<file path="src/rtl/mem_access_pkg.sv">
// Shared widths, flow/opcode encodings and MEM-stage FSM states for the rooth core.
package mem_access_pkg;
  localparam int CPU_WIDTH  = 32;
  localparam int FLOW_WIDTH = 2;
  localparam int NUM_LANES  = CPU_WIDTH / 8;

  localparam logic [FLOW_WIDTH-1:0] FLOW_WORK    = 2'd0;
  localparam logic [FLOW_WIDTH-1:0] FLOW_STOP    = 2'd1;
  localparam logic [FLOW_WIDTH-1:0] FLOW_REFRESH = 2'd2;

  localparam logic [6:0] OPC_LOAD  = 7'b0000011;
  localparam logic [6:0] OPC_STORE = 7'b0100011;

  localparam logic [1:0] SZ_B = 2'd0;
  localparam logic [1:0] SZ_H = 2'd1;
  localparam logic [1:0] SZ_W = 2'd2;

  typedef enum logic [2:0] {S_IDLE, S_ADDR, S_DATA, S_DRAIN, S_DONE} state_t;

  function automatic logic misaligned(input logic [1:0] sz, input logic [1:0] a);
    return (sz == SZ_H && a[0]) || (sz == SZ_W && a != 2'b00);
  endfunction
endpackage

</file>
<file path="src/rtl/mem_access_lane_gen.sv">
// Per-byte-lane byte enable and store-data replication, plus alignment check.
module mem_lane_gen
  import mem_access_pkg::*;
(
  input  logic [1:0]           size,
  input  logic [1:0]           addr_lo,
  input  logic                 is_store,
  input  logic [CPU_WIDTH-1:0] wdata,
  output logic [NUM_LANES-1:0] be,
  output logic [CPU_WIDTH-1:0] lane_wdata,
  output logic                 misalign
);
  assign misalign = misaligned(size, addr_lo);

  for (genvar g = 0; g < NUM_LANES; g++) begin : g_lane
    localparam logic [1:0] LANE = 2'(g);
    // Halfword lanes pair up on addr[1]; only aligned halfwords reach the bus.
    assign be[g] = !is_store       ? 1'b1 :
                   (size == SZ_B)  ? (addr_lo == LANE) :
                   (size == SZ_H)  ? (addr_lo[1] == LANE[1]) : 1'b1;
    assign lane_wdata[8*g +: 8] = (is_store && size == SZ_B) ? wdata[7:0] :
                                  (is_store && size == SZ_H) ? wdata[8*(g%2) +: 8] :
                                  wdata[8*g +: 8];
  end
endmodule

</file>
<file path="src/rtl/mem_access.sv">
// MEM stage: decodes load/store, runs the req/gnt/rvalid data-bus handshake and
// stalls the pipe until the access completes; feeds if_wb with the load word.
module mem_access
  import mem_access_pkg::*;
#(
  parameter int TIMEOUT_CYCLES = 255
) (
  input  logic                  clk,
  input  logic                  rst_n,
  input  logic [FLOW_WIDTH-1:0] flow_mem_i,
  input  logic [CPU_WIDTH-1:0]  inst_i,
  input  logic [CPU_WIDTH-1:0]  mem_addr_i,
  input  logic [CPU_WIDTH-1:0]  mem_wdata_i,
  output logic                  dbus_req_o,
  output logic                  dbus_we_o,
  output logic [CPU_WIDTH-1:0]  dbus_addr_o,
  output logic [NUM_LANES-1:0]  dbus_be_o,
  output logic [CPU_WIDTH-1:0]  dbus_wdata_o,
  input  logic                  dbus_gnt_i,
  input  logic                  dbus_rvalid_i,
  input  logic [CPU_WIDTH-1:0]  dbus_rdata_i,
  input  logic                  dbus_err_i,
  output logic                  stall_req_o,
  output logic [CPU_WIDTH-1:0]  data_mem_data_o,
  output logic [1:0]            mem_addr_index_o,
  output logic                  no_writing_mem_o,
  output logic                  misalign_o,
  output logic                  bus_err_o
);
  localparam int CNT_W = (TIMEOUT_CYCLES > 1) ? $clog2(TIMEOUT_CYCLES) : 1;

  state_t             state;
  logic [CNT_W-1:0]   cnt;
  logic               is_ld;
  logic               ld_ok;
  logic               is_load, is_store, mem_op, mis, issue, refresh, tmo;
  logic [NUM_LANES-1:0] be;
  logic [CPU_WIDTH-1:0] lane_wdata;
  logic               unused_bits;

  assign is_load  = inst_i[6:0] == OPC_LOAD;
  assign is_store = inst_i[6:0] == OPC_STORE;
  assign mem_op   = is_load || is_store;
  assign refresh  = flow_mem_i == FLOW_REFRESH;
  // Gated by rst_n so a held instruction cannot raise stall while in reset.
  assign issue    = rst_n && state == S_IDLE && mem_op && !mis && flow_mem_i == FLOW_WORK;
  assign tmo      = (TIMEOUT_CYCLES != 0) && (state == S_ADDR || state == S_DATA) &&
                    cnt == CNT_W'(TIMEOUT_CYCLES - 1);
  assign unused_bits = &{1'b0, inst_i[31:15], inst_i[11:7], inst_i[14]};

  mem_lane_gen u_lane (
    .size       (inst_i[13:12]),
    .addr_lo    (mem_addr_i[1:0]),
    .is_store   (is_store),
    .wdata      (mem_wdata_i),
    .be         (be),
    .lane_wdata (lane_wdata),
    .misalign   (mis)
  );

  assign stall_req_o = issue || state == S_ADDR || state == S_DATA || state == S_DRAIN;
  assign no_writing_mem_o = !(state == S_DONE && ld_ok);

  always_ff @(posedge clk or negedge rst_n) begin
    if (!rst_n) begin
      state            <= S_IDLE;
      cnt              <= '0;
      is_ld            <= 1'b0;
      ld_ok            <= 1'b0;
      dbus_req_o       <= 1'b0;
      dbus_we_o        <= 1'b0;
      dbus_addr_o      <= '0;
      dbus_be_o        <= '0;
      dbus_wdata_o     <= '0;
      data_mem_data_o  <= '0;
      mem_addr_index_o <= '0;
      misalign_o       <= 1'b0;
      bus_err_o        <= 1'b0;
    end else begin
      misalign_o <= 1'b0;
      bus_err_o  <= 1'b0;
      case (state)
        S_IDLE: begin
          if (issue) begin
            state            <= S_ADDR;
            cnt              <= '0;
            is_ld            <= is_load;
            ld_ok            <= 1'b0;
            dbus_req_o       <= 1'b1;
            dbus_we_o        <= is_store;
            dbus_addr_o      <= {mem_addr_i[CPU_WIDTH-1:2], 2'b00};
            dbus_be_o        <= be;
            dbus_wdata_o     <= lane_wdata;
            mem_addr_index_o <= mem_addr_i[1:0];
          end else if (mem_op && mis && flow_mem_i == FLOW_WORK) begin
            misalign_o <= 1'b1;
          end
        end
        S_ADDR: begin
          cnt <= cnt + 1'b1;
          if (dbus_gnt_i) begin
            // Accepted together with a flush: a response is still owed, so drain it.
            dbus_req_o <= 1'b0;
            state      <= refresh ? S_DRAIN : S_DATA;
          end else if (refresh) begin
            dbus_req_o <= 1'b0;
            state      <= S_IDLE;
          end else if (tmo) begin
            dbus_req_o <= 1'b0;
            bus_err_o  <= 1'b1;
            state      <= S_DONE;
          end
        end
        S_DATA: begin
          cnt <= cnt + 1'b1;
          if (refresh) begin
            state <= dbus_rvalid_i ? S_IDLE : S_DRAIN;
          end else if (dbus_rvalid_i) begin
            state <= S_DONE;
            if (dbus_err_i) begin
              bus_err_o <= 1'b1;
            end else if (is_ld) begin
              data_mem_data_o <= dbus_rdata_i;
              ld_ok           <= 1'b1;
            end
          end else if (tmo) begin
            bus_err_o <= 1'b1;
            state     <= S_DONE;
          end
        end
        S_DRAIN: if (dbus_rvalid_i) state <= S_IDLE;
        S_DONE:  if (flow_mem_i != FLOW_STOP) state <= S_IDLE;
        default: state <= S_IDLE;
      endcase
    end
  end
endmodule
</file>
<file path="config.mk">
export PLATFORM = asap7
export DESIGN_NAME = mem_access
export DESIGN_NICKNAME = d
export VERILOG_FILES = /design/src/rtl/mem_access_pkg.sv /design/src/rtl/mem_access_lane_gen.sv /design/src/rtl/mem_access.sv
export SDC_FILE = /design/constraint.sdc
export NUM_CORES = 1
export LEC_CHECK = 0
export BUFFER_PORTS_ARGS = -buffer_cell BUFx2_ASAP7_75t_R
export CORE_AREA = 1.2 1.2 17.1 17.3
export CORNER = TC
export CTS_CLUSTER_SIZE = 24
export DETAILED_ROUTE_END_ITERATION = 6
export DIE_AREA = 0 0 18.3 18.5
export MAX_ROUTING_LAYER = M5
export PLACE_DENSITY_LB_ADDON = 0.15
export SLEW_MARGIN = 20
export SYNTH_ARGS = -nofsm -noshare
export SYNTH_HDL_FRONTEND = slang
export SYNTH_SLANG_ARGS = --single-unit
</file>
<file path="constraint.sdc">
# times in ps, capacitances in fF
create_clock -name clk -period 380 [get_ports clk]
set_input_delay 57 -clock clk [delete_from_list [all_inputs] [get_ports clk]]
set_output_delay 57 -clock clk [all_outputs]
set_load 1 [all_outputs]
</file>
==> run_results.csv, run 1 <==
group,metric,value,unit
sta,fin_ws,41.3,ps
cts,clock_latency,84,ps
place,dp_hpwl,1670,µm
synthesis,synth_common_cells,"INVx1 (129), DFFASRHQNx1 (117), AO21x1 (103), AND2x2 (51), NOR2x1 (37)",
final_layout,postLayoutCoreUtil,46.6,%
drt,vias,6735,
cts,cts.reportedPaths.clkPinSlew,16,ps
cts,cts_inserted_buffers,17,
synthesis,ys_dominant_reg_cell,"DFFASRHQNx1",
synthesis,synthesis.area,86.4,µm²
setup_path,crit_path_cell_trace,"AND4x1, AND5x2, AO21x1, BUFx2",
pwr,vdd_drop_max,2.61,mV
status,status,"completed",
flow_run,drv_cap,0,
synthesis,synth_area_leaders,"DFFASRHQNx1 (51%), AO21x1 (10%), INVx1 (6.5%), AND2x2 (5.2%), NOR2x1 (3.7%)",
global_routing,grt.busiest_layer,"M2",
synthesis,ys_types,33,
global_routing,grt-ovfl-total,0,
synthesis,synthArstFlopShare,100,%
drt,wl,2200,µm
cts,cts_resized,0,
setup_path,max_stage_delay,81,ps
final_layout,final_design_area_no_fill,117,µm²
place,port_buffers,217,
setup_path,worstPathArrival,282,ps
setup_path,critPathTopFamily,"flip-flops",
pwr,leakagePower,102,nW
sta,slew_headroom,52.9,%
synthesis,syn_inst,632,
global_routing,grt_pass1_wl,3400,µm
setup_path,rr_endpoint,"data_mem_data_o[23]",
global_routing,grtUsagem3,14.8,%
place,dpl_cell_area,110,µm²
place,dp_cells,1064,
setup_path,worst-path-buf-inv,1,
sta,max_freq,2950,MHz
floorplanning,die_h,18.5,µm
sta,maxSlewViolCount,0,
global_routing,first_global_vias,6236,
setup_path,worstReg2RegStart,"state[1]",
synthesis,synth_top_area_share,51.4,%
global_routing,grt_usage,10.3,%
synthesis,ys_warn_count,1,
setup_path,crit_type,"reg2out",
setup_path,rr_worst_depth,7,
sta,hold_violations,0,
synthesis,synth.most_common_cell,"INVx1",
cts,cts-htree-levels,4,
global_routing,grt_max_degree,82,
drt,via_per_inst,5.94,
synthesis,synth_area_per_cell,0.137,µm²
pwr,power_density,6950,nW/µm²
cts,root_buffer,"BUFx4",
setup_path,cp.required,323,ps
final_layout,antenna_cells,0,
synthesis,post-synth-top-area-cell,"DFFASRHQNx1",
floorplanning,rows,59,
sta,final.period_utilization,89.1,%
drt,drcViolationCount,0,
global_routing,use_m2,17.6,%
setup_path,rrSetupSlack,66,ps
final_layout,areaGrowthSynthToFinish,36.0,%
setup_path,crit_path_max_fanout,7,
drt,route.detailed.wl_per_inst,1.94,µm
synthesis,ys_ff_latch,117,
setup_path,endpoint_kind,"output pin",
drt,ant_nets,0,
worst_hold_path,hold_class,"in2async",
floorplanning,die-area,339,µm²
final_layout,fill_cells,1475,
setup_path,start_kind,"register",
sta,fin_skew,5.83,ps
cts,clockBufferDepth,2,
global_routing,use_m4,3.88,%
drt,dr.pass1.iters,4,
sta,grt_setup_unrepaired,"no",
sta,setup_violations,0,
setup_path,cp_slowest_cell,"DFFASRHQNx1",
place,post-place-ws,49.2,ps
final_layout,fin_nets,1137,
final_layout,drive_gt1_share,40.7,%
sta,tns,0,ps
floorplanning,core_region_area,252,µm²
floorplanning,ios,243,
sta,tightest_slew,151,ps
drt,drt_iter0_drc,120,
place,gp_congestion,0.588,
synthesis,ys_seq_area_share,51.4,%
floorplanning,fp.dieW,18.3,µm
cts,clock_sinks,117,
sta,period_needed,339,ps
floorplanning,initial_core_util,34.3,%
final_layout,final_cells,1133,
cts,cts_tree,"done",
-- cells by family after synthesis --
logic type                after synthesis  synth area share, %
and+or+nand+nor                       174                 18.6
AOI/OAI and AO/OA                     169                 19.1
buffers and inverters                 167                 10.3
DFF                                   117                 51.4
xor gates and xnor gates                3                0.557
other                                   2                0.101
-- report_power, final --
part           internal [W]  switching [W]
registers          0.000284      0.0000120
clock network      0.000213       0.000174
logic             0.0000666      0.0000671
total              0.000564       0.000253
-- stage by stage --
step                hold slack [ps]  total power, W
floorplan                      35.8        0.000380
finish                         7.32        0.000817
CTS                            5.19        0.000824
global placement               53.8        0.000430
detailed placement             53.8        0.000430
global route                   3.34        0.000845
-- routing by layer --
metal | vias up | routed length, µm
M7 | - | 0
M6 | 0 | 0
M5 | 0 | 102
M4 | 117 | 232
M3 | 378 | 968
M2 | 3605 | 899
M1 | 2635 | -
-- worst max path at each step --
stage,to,from,depth (start not counted),slack (ps)
6_report,stall_req_o,state[0],4,41
2_1_floorplan,bus_err_o,cnt[2],5,98
4_1_cts,stall_req_o,state[0],4,38
3_3_place_gp,dbus_wdata_o[25],inst_i[6],7,52
5_1_grt,stall_req_o,state[0],4,29
3_5_place_dp,dbus_wdata_o[25],inst_i[6],7,49
-- state kept, by name, summed over array words and instances, names as in the netlist --
signal            cells
bus_err_o             1
cnt                   8
data_mem_data_o      32
dbus_addr_o          30
dbus_be_o             4
dbus_req_o            1
dbus_wdata_o         32
dbus_we_o             1
is_ld                 1
ld_ok                 1
mem_addr_index_o      2
misalign_o            1
state                 3
-- cells in the final DEF (no fill, tap or decap), types with 2 or more instances in the layout --
cell type | synthesis | layout
OR3x1 | 6 | 6
INVx3 | 0 | 4
INVx5 | 0 | 2
TIELOx1 | 1 | 2
TIEHIx1 | 1 | 117
NOR2x1 | 37 | 37
AND5x1 | 4 | 4
INVx6 | 0 | 3
OA211x2 | 19 | 19
BUFx3 | 14 | 12
INVx4 | 0 | 3
XOR2x2 | 3 | 3
INVx1 | 129 | 129
BUFx6f | 1 | 10
AOI21x1 | 13 | 13
BUFx2 | 22 | 251
OR5x1 | 3 | 3
AO21x1 | 103 | 103
BUFx10 | 0 | 16
AND3x1 | 12 | 12
AO32x1 | 2 | 2
OR2x2 | 12 | 12
OAI21x1 | 5 | 5
AND2x2 | 51 | 51
AND4x1 | 7 | 7
DFFASRHQNx1 | 117 | 117
OR4x1 | 10 | 10
NAND2x1 | 29 | 29
OA21x2 | 22 | 22
-- worst min-delay path: stages --
cell   delay, ps
BUFx2         15
BUFx3         21
BUFx2         24
-- area by class of cell --
type / instances / area (µm²) / area share [%]
clock buffers: 19 / 3.62 / 3.08
repair buffers: 272 / 20.7 / 17.7
tie cells: 119 / 5.21 / 4.43
inverters: 129 / 5.64 / 4.80
multi-input cells: 346 / 33.0 / 28.1
flip-flops and latches: 117 / 44.4 / 37.8
clock inverters: 13 / 1.43 / 1.22
well taps: 118 / 3.44 / 2.93
-- repair_timing --
action / CTS / global route
endpoints found under the hold margin: 35 / 0
endpoints found under the setup margin: 1 / 0
hold buffers: 34 / 0
setup buffers: 3 / 0
(Power assumes the default switching activity.)
==> run 2, diff against run 1 <==
Settings changed: ABC_AREA set to 1, CORE_AREA 1.2 1.2 17.1 17.3 to 1.2 1.2 14.7 14.9, DIE_AREA 0 0 18.3 18.5 to 0 0 15.9 16.1.
==> run 2 against run 1 <==
Wire length down 7.6%. Clock skew down 0.77 ps. Sequential share of layout area down 2.2 points. First-iteration DRC count up 41%. Hold slack worse by 2.2 ps. Largest power group is now registers.
==> run_results.csv, run 2 <==
group,metric,value,unit
final_layout,mostFrequentLayoutCells,"BUFx2 (268), INVx1 (172), DFFASRHQNx1 (117), TIEHIx1 (117), NOR2x1 (85)",
global_routing,first_global_vias,6657,
floorplanning,ios,243,
place,dp_hpwl,1530,µm
sta,fin_ws,27.5,ps
final_layout,final-seq-area,44.4,µm²
sta,grt_setup_unrepaired,"no",
cts,cts_inserted_buffers,17,
cts,clock_sinks,117,
floorplanning,die-area,256,µm²
setup_path,crit_start,"state[1]",
final_layout,drive_gt1_share,33.0,%
setup_path,worstPathArrival,295,ps
sta,hold_violations,0,
final_layout,final_common_cell,"BUFx2",
drt,wl_m2,738,µm
final_layout,fin_nets,1226,
final_layout,multi_input_area,38.0,µm²
cts,clockBufferDepth,2,
sta,fin_skew,5.06,ps
setup_path,crit_path_cell_trace,"NAND3x2, NOR3x2, NAND2x2, NAND2x1, BUFx2",
setup_path,cp.required,323,ps
drt,via_per_inst,5.81,
drt,drt_iter0_drc,169,
synthesis,ys_warn_count,1,
drt,ant_nets,0,
global_routing,grt_pass1_wl,3250,µm
synthesis,synthesis.area,93.1,µm²
setup_path,worstReg2RegStart,"state[1]",
final_layout,reg_top3,"data_mem_data_o (32), dbus_wdata_o (32), dbus_addr_o (30)",
cts,cts-htree-levels,4,
drt,wl_m3,883,µm
synthesis,synth_common_cells,"INVx1 (172), DFFASRHQNx1 (117), NOR2x1 (85), AO21x1 (74), AOI21x1 (66)",
synthesis,synth.most_common_cell,"INVx1",
sta,max_freq,2840,MHz
setup_path,start_kind,"register",
place,port_buffers,217,
sta,slew_headroom,32.2,%
floorplanning,core_region_area,182,µm²
synthesis,syn_inst,703,
drt,drcViolationCount,0,
floorplanning,initial_core_util,51.3,%
final_layout,fill_cells,1011,
status,status,"completed",
cts,clock_latency,83,ps
drt,dr.pass1.iters,2,
final_layout,areaGrowthSynthToFinish,33.9,%
place,post-place-ws,52.9,ps
synthesis,ys_seq_area_share,47.6,%
synthesis,post-synth-top-area-cell,"DFFASRHQNx1",
pwr,vdd_drop_max,3.30,mV
flow_run,drv_cap,0,
floorplanning,die_h,16.1,µm
floorplanning,rows,50,
synthesis,synth_area_leaders,"DFFASRHQNx1 (48%), AOI21x1 (8.3%), INVx1 (8.1%), NOR2x1 (8.0%), AO21x1 (7.0%)",
cts,cts.reportedPaths.clkPinSlew,14,ps
synthesis,synth_area_per_cell,0.132,µm²
setup_path,crit_type,"reg2out",
place,dp_cells,1119,
final_layout,final_cells,1204,
final_layout,antenna_cells,0,
sta,tns,0,ps
synthesis,ys_ff_latch,117,
worst_hold_path,hold_class,"in2reg",
setup_path,cp_slowest_cell,"DFFASRHQNx1",
pwr,power_density,10300,nW/µm²
global_routing,grt-ovfl-total,0,
synthesis,ys_types,29,
sta,maxSlewViolCount,0,
pwr,leakagePower,96.6,nW
drt,route.detailed.wl_per_inst,1.69,µm
setup_path,max_stage_delay,74,ps
synthesis,ys_dominant_reg_cell,"DFFASRHQNx1",
setup_path,crit_path_max_fanout,6,
synthesis,synth_top_area_share,47.6,%
synthesis,synthArstFlopShare,100,%
sta,period_needed,352,ps
sta,tightest_slew,217,ps
drt,wl,2040,µm
global_routing,grt_usage,12.9,%
drt,wl_m4,270,µm
sta,holdWs,5.13,ps
setup_path,cp-endpoint,"stall_req_o",
setup_path,rr_endpoint,"data_mem_data_o[20]",
sta,setup_violations,0,
setup_path,rrSetupSlack,46,ps
cts,cts_tree,"done",
global_routing,grt_max_degree,118,
floorplanning,fp.dieW,15.9,µm
setup_path,endpoint_kind,"output pin",
place,gp_congestion,0.617,
cts,root_buffer,"BUFx4",
sta,final.period_utilization,92.8,%
drt,vias,7000,
setup_path,rr_worst_depth,8,
run 2: changes by cell type after synthesis, sizes merged, moves of 8 or more:
cell   delta
AND2     -23
AO21     -30
AOI21    +53
BUF       -8
INV      +45
NAND2    +24
NOR2     +48
OA21     -10
OA211    -19
OAI21    +25
OR2      -11
OR4       -8
run 2: cells by family after synthesis:
group	count (synthesis)	synth area share, %
compound gates	184	20.7
xor+xnor	3	0.517
buf+inv	204	11.5
flops	117	47.6
other cells	2	0.0940
simple gates	193	19.6
run 2: final cells by class:
cell class                 count  area share, %
sequential                   117           35.6
clock inverter                 8          0.573
tap                          100           2.34
timing repair buffer         282           16.9
tie                          119           4.18
multi-input combinational    380           30.5
clock buffer                  24           3.78
inverter                     174           6.13
run 2: where the power goes:
part           switching (W)  leakage, nW  internal [W]  total (W)
clock network       0.000161         7.82      0.000264   0.000425
logic               0.000213         68.7      0.000200   0.000413
registers          0.0000541         20.1      0.000398   0.000452
run 2: critical path: cells and delay by family, from the launching register on:
family / cells / cell delay [ps]
flops: 1 / 74
simple gates: 4 / 114
buf+inv: 1 / 21
run 2: repair_timing:
| item | in CTS | in global routing |
|---|---|---|
| gates resized for setup | 0 | 0 |
| hold buffers | 49 | 3 |
| setup buffers | 1 | 0 |
| setup endpoints to repair | 1 | 0 |
| hold endpoints to repair | 57 | 4 |
run 2: how the worst min path moves through the flow:
stage / slack (ps) / cells past startpoint / from / end
finish: 5 / 2 / mem_wdata_i[2] / dbus_wdata_o[2]
global route: 0.02 / 2 / mem_wdata_i[2] / dbus_wdata_o[2]
CTS: 0.8 / 2 / mem_wdata_i[4] / dbus_wdata_o[4]
detailed placement: 66 / 3 / dbus_req_o / dbus_req_o
global placement: 65 / 3 / dbus_req_o / dbus_req_o
floorplan: 36 / 0 / rst_n / bus_err_o
run 2: layer usage:
layer,share of wire [%],track usage [%]
M2,36,21.9
M3,43,17.4
M4,13,5.22
M5,7.0,4.58
M6,0,-
M7,0,-
run 2: stage by stage:
stage,total power (W),util [%],cell area [µm²]
2_1_floorplan,0.000733,-,98.2
3_5_place_dp,0.000861,63.5,115
5_1_grt,0.00134,68.7,125
3_3_place_gp,0.000857,63.5,115
6_report,0.00129,68.7,125
4_1_cts,0.00129,68.5,124
==> run 3, diff against run 2 <==
Settings changed: CORE_AREA 1.2 1.2 14.7 14.9 to 1.2 1.2 14.2 14.4, DIE_AREA 0 0 15.9 16.1 to 0 0 15.4 15.6, RECOVER_POWER set to 100.
Clock period 380 ps to 440 ps, I/O delays scaled along.
==> run 3 against run 2 <==
Sequential share of layout area grew 1.2 points. Critical path depth is 2 higher. Register-to-register slack got worse by 32 ps. Critical endpoint is now data_mem_data_o[30]. Largest power group unchanged. Highest routed layer unchanged.
==> run_results.csv, run 3 (synthesis gave the netlist of run 2 again) <==
group,metric,value,unit
cts,clock_latency,84,ps
setup_path,start_kind,"register",
global_routing,first_global_vias,6478,
final_layout,multi_input_area,37.8,µm²
final_layout,mostFrequentLayoutCells,"BUFx2 (235), INVx1 (172), DFFASRHQNx1 (117), TIEHIx1 (117), NOR2x1 (85)",
sta,fin_skew,6.26,ps
setup_path,endpoint_kind,"register",
cts,cts_tree,"done",
pwr,vdd_drop_max,3.53,mV
place,gp_congestion,0.604,
setup_path,cp.required,514,ps
final_layout,drive_gt1_share,30.0,%
floorplanning,die_h,15.6,µm
global_routing,grt-ovfl-total,0,
global_routing,grt_max_degree,118,
cts,cts_resized,0,
drt,vias,6881,
final_layout,final_common_cell,"BUFx2",
cts,clockBufferDepth,2,
drt,via_per_inst,5.96,
drt,ant_nets,0,
sta,tightest_slew,302,ps
sta,fin_ws,13.7,ps
floorplanning,core_region_area,167,µm²
worst_hold_path,hold_class,"in2reg",
sta,maxSlewViolCount,0,
sta,tns,0,ps
cts,root_buffer,"BUFx4",
final_layout,fin_nets,1181,
sta,final.period_utilization,96.9,%
setup_path,rr_endpoint,"data_mem_data_o[30]",
setup_path,crit_path_max_fanout,65,
drt,wl_m2,746,µm
status,status,"completed",
global_routing,grt_pass1_wl,3140,µm
sta,max_freq,2350,MHz
worst_hold_path,holdPathStages,3,
final_layout,reg_top3,"data_mem_data_o (32), dbus_wdata_o (32), dbus_addr_o (30)",
drt,wl,1970,µm
final_layout,final_design_area_no_fill,121,µm²
drt,wl_m3,846,µm
sta,grt_setup_unrepaired,"no",
floorplanning,ios,243,
place,dp_hpwl,1490,µm
sta,slew_headroom,5.67,%
flow_run,drv_cap,0,
floorplanning,initial_core_util,55.7,%
final_layout,final-seq-area,44.4,µm²
place,port_buffers,217,
final_layout,fill_cells,896,
floorplanning,die-area,240,µm²
pwr,power_density,9110,nW/µm²
setup_path,worstReg2RegStart,"state[1]",
cts,cts.reportedPaths.clkPinSlew,15,ps
setup_path,rr_worst_depth,7,
pwr,leakagePower,91.8,nW
drt,drcViolationCount,0,
final_layout,antenna_cells,0,
drt,route.detailed.wl_per_inst,1.71,µm
cts,clock_sinks,117,
setup_path,worstPathArrival,500,ps
floorplanning,rows,48,
drt,dr.pass1.iters,4,
drt,wl_m4,237,µm
sta,hold_violations,0,
setup_path,crit_type,"reg2reg",
final_layout,areaGrowthSynthToFinish,29.6,%
place,post-place-ws,81.1,ps
sta,period_needed,426,ps
global_routing,grt_usage,13.1,%
setup_path,rrSetupSlack,14,ps
worst_hold_path,min_from,"mem_wdata_i[8]",
cts,cts-htree-levels,4,
cts,cts_inserted_buffers,17,
drt,drt_iter0_drc,129,
place,dpl_cell_area,114,µm²
floorplanning,fp.dieW,15.4,µm
sta,setup_violations,0,
worst_hold_path,whs_endpoint,"dbus_wdata_o[8]",
[run 3: cell count changes in the layout (fill, tap and decap cells not counted), moves of 2 or more]
cell and change:
BUFx2 -33, BUFx3 -8, BUFx6f -4, INVx3 +2
INVx4 -3
[run 3: worst max-delay path by stage]
stage | to | cells after the start | slack (ps) | start
after floorplan | stall_req_o | 7 | 130 | inst_i[13]
after global placement | dbus_wdata_o[10] | 6 | 81 | state[2]
after detailed placement | dbus_wdata_o[11] | 6 | 81 | state[2]
after CTS | stall_req_o | 5 | 30 | state[2]
after global routing | data_mem_data_o[18] | 7 | 15 | state[1]
final | data_mem_data_o[30] | 7 | 14 | state[1]
[run 3: report_power, final]
group          total, W  internal [W]  switching, W  leakage (nW)
sequential     0.000394      0.000344     0.0000509          20.1
combinational  0.000339      0.000163      0.000176          63.9
clock          0.000367      0.000230      0.000137          7.86
[run 3: what timing repair did]
| item | 4_1_cts | 5_1_grt |
|---|---|---|
| endpoints found under the hold margin | 0 | 14 |
| hold buffers | 0 | 14 |
| setup buffers | 0 | 0 |
[run 3: through the flow]
step	util (%)	hold WS, ps	power [W]	cells
after global placement	68.4	64.9	0.000733	1108
after floorplan	-	44.8	0.000633	820
final	72.2	2.54	0.00110	1155
after CTS	71.7	1.29	0.00110	1140
after detailed placement	68.4	65.2	0.000737	1108
after global routing	72.2	0.0191	0.00114	1155
[run 3: routing by layer]
layer,vias to the layer above,part of all wire (%),global-route usage [%]
M1,2694,-,-
M2,3583,38,23.1
M3,477,43,17.6
M4,127,12,4.62
M5,0,7.1,4.94
M6,0,0,-
M7,-,0,-
[run 3: worst max-delay path, stage by stage, from the launching register on]
cell	delay [ps]
DFFASRHQNx1	90
INVx2	25
AND3x1	40
NAND2x1	25
NOR2x1	14
BUFx2	121
NOR2x1	36
AO21x1	31
[run 3: final cells by class]
type                    count  share of cell area [%]
well taps                  96                    2.32
clock buffers              24                    3.93
repair buffers            237                    14.4
tie cells                 119                    4.31
clock inverters             8                   0.580
multi-input cells         380                    31.3
inverters                 174                    6.33
flip-flops and latches    117                    36.7
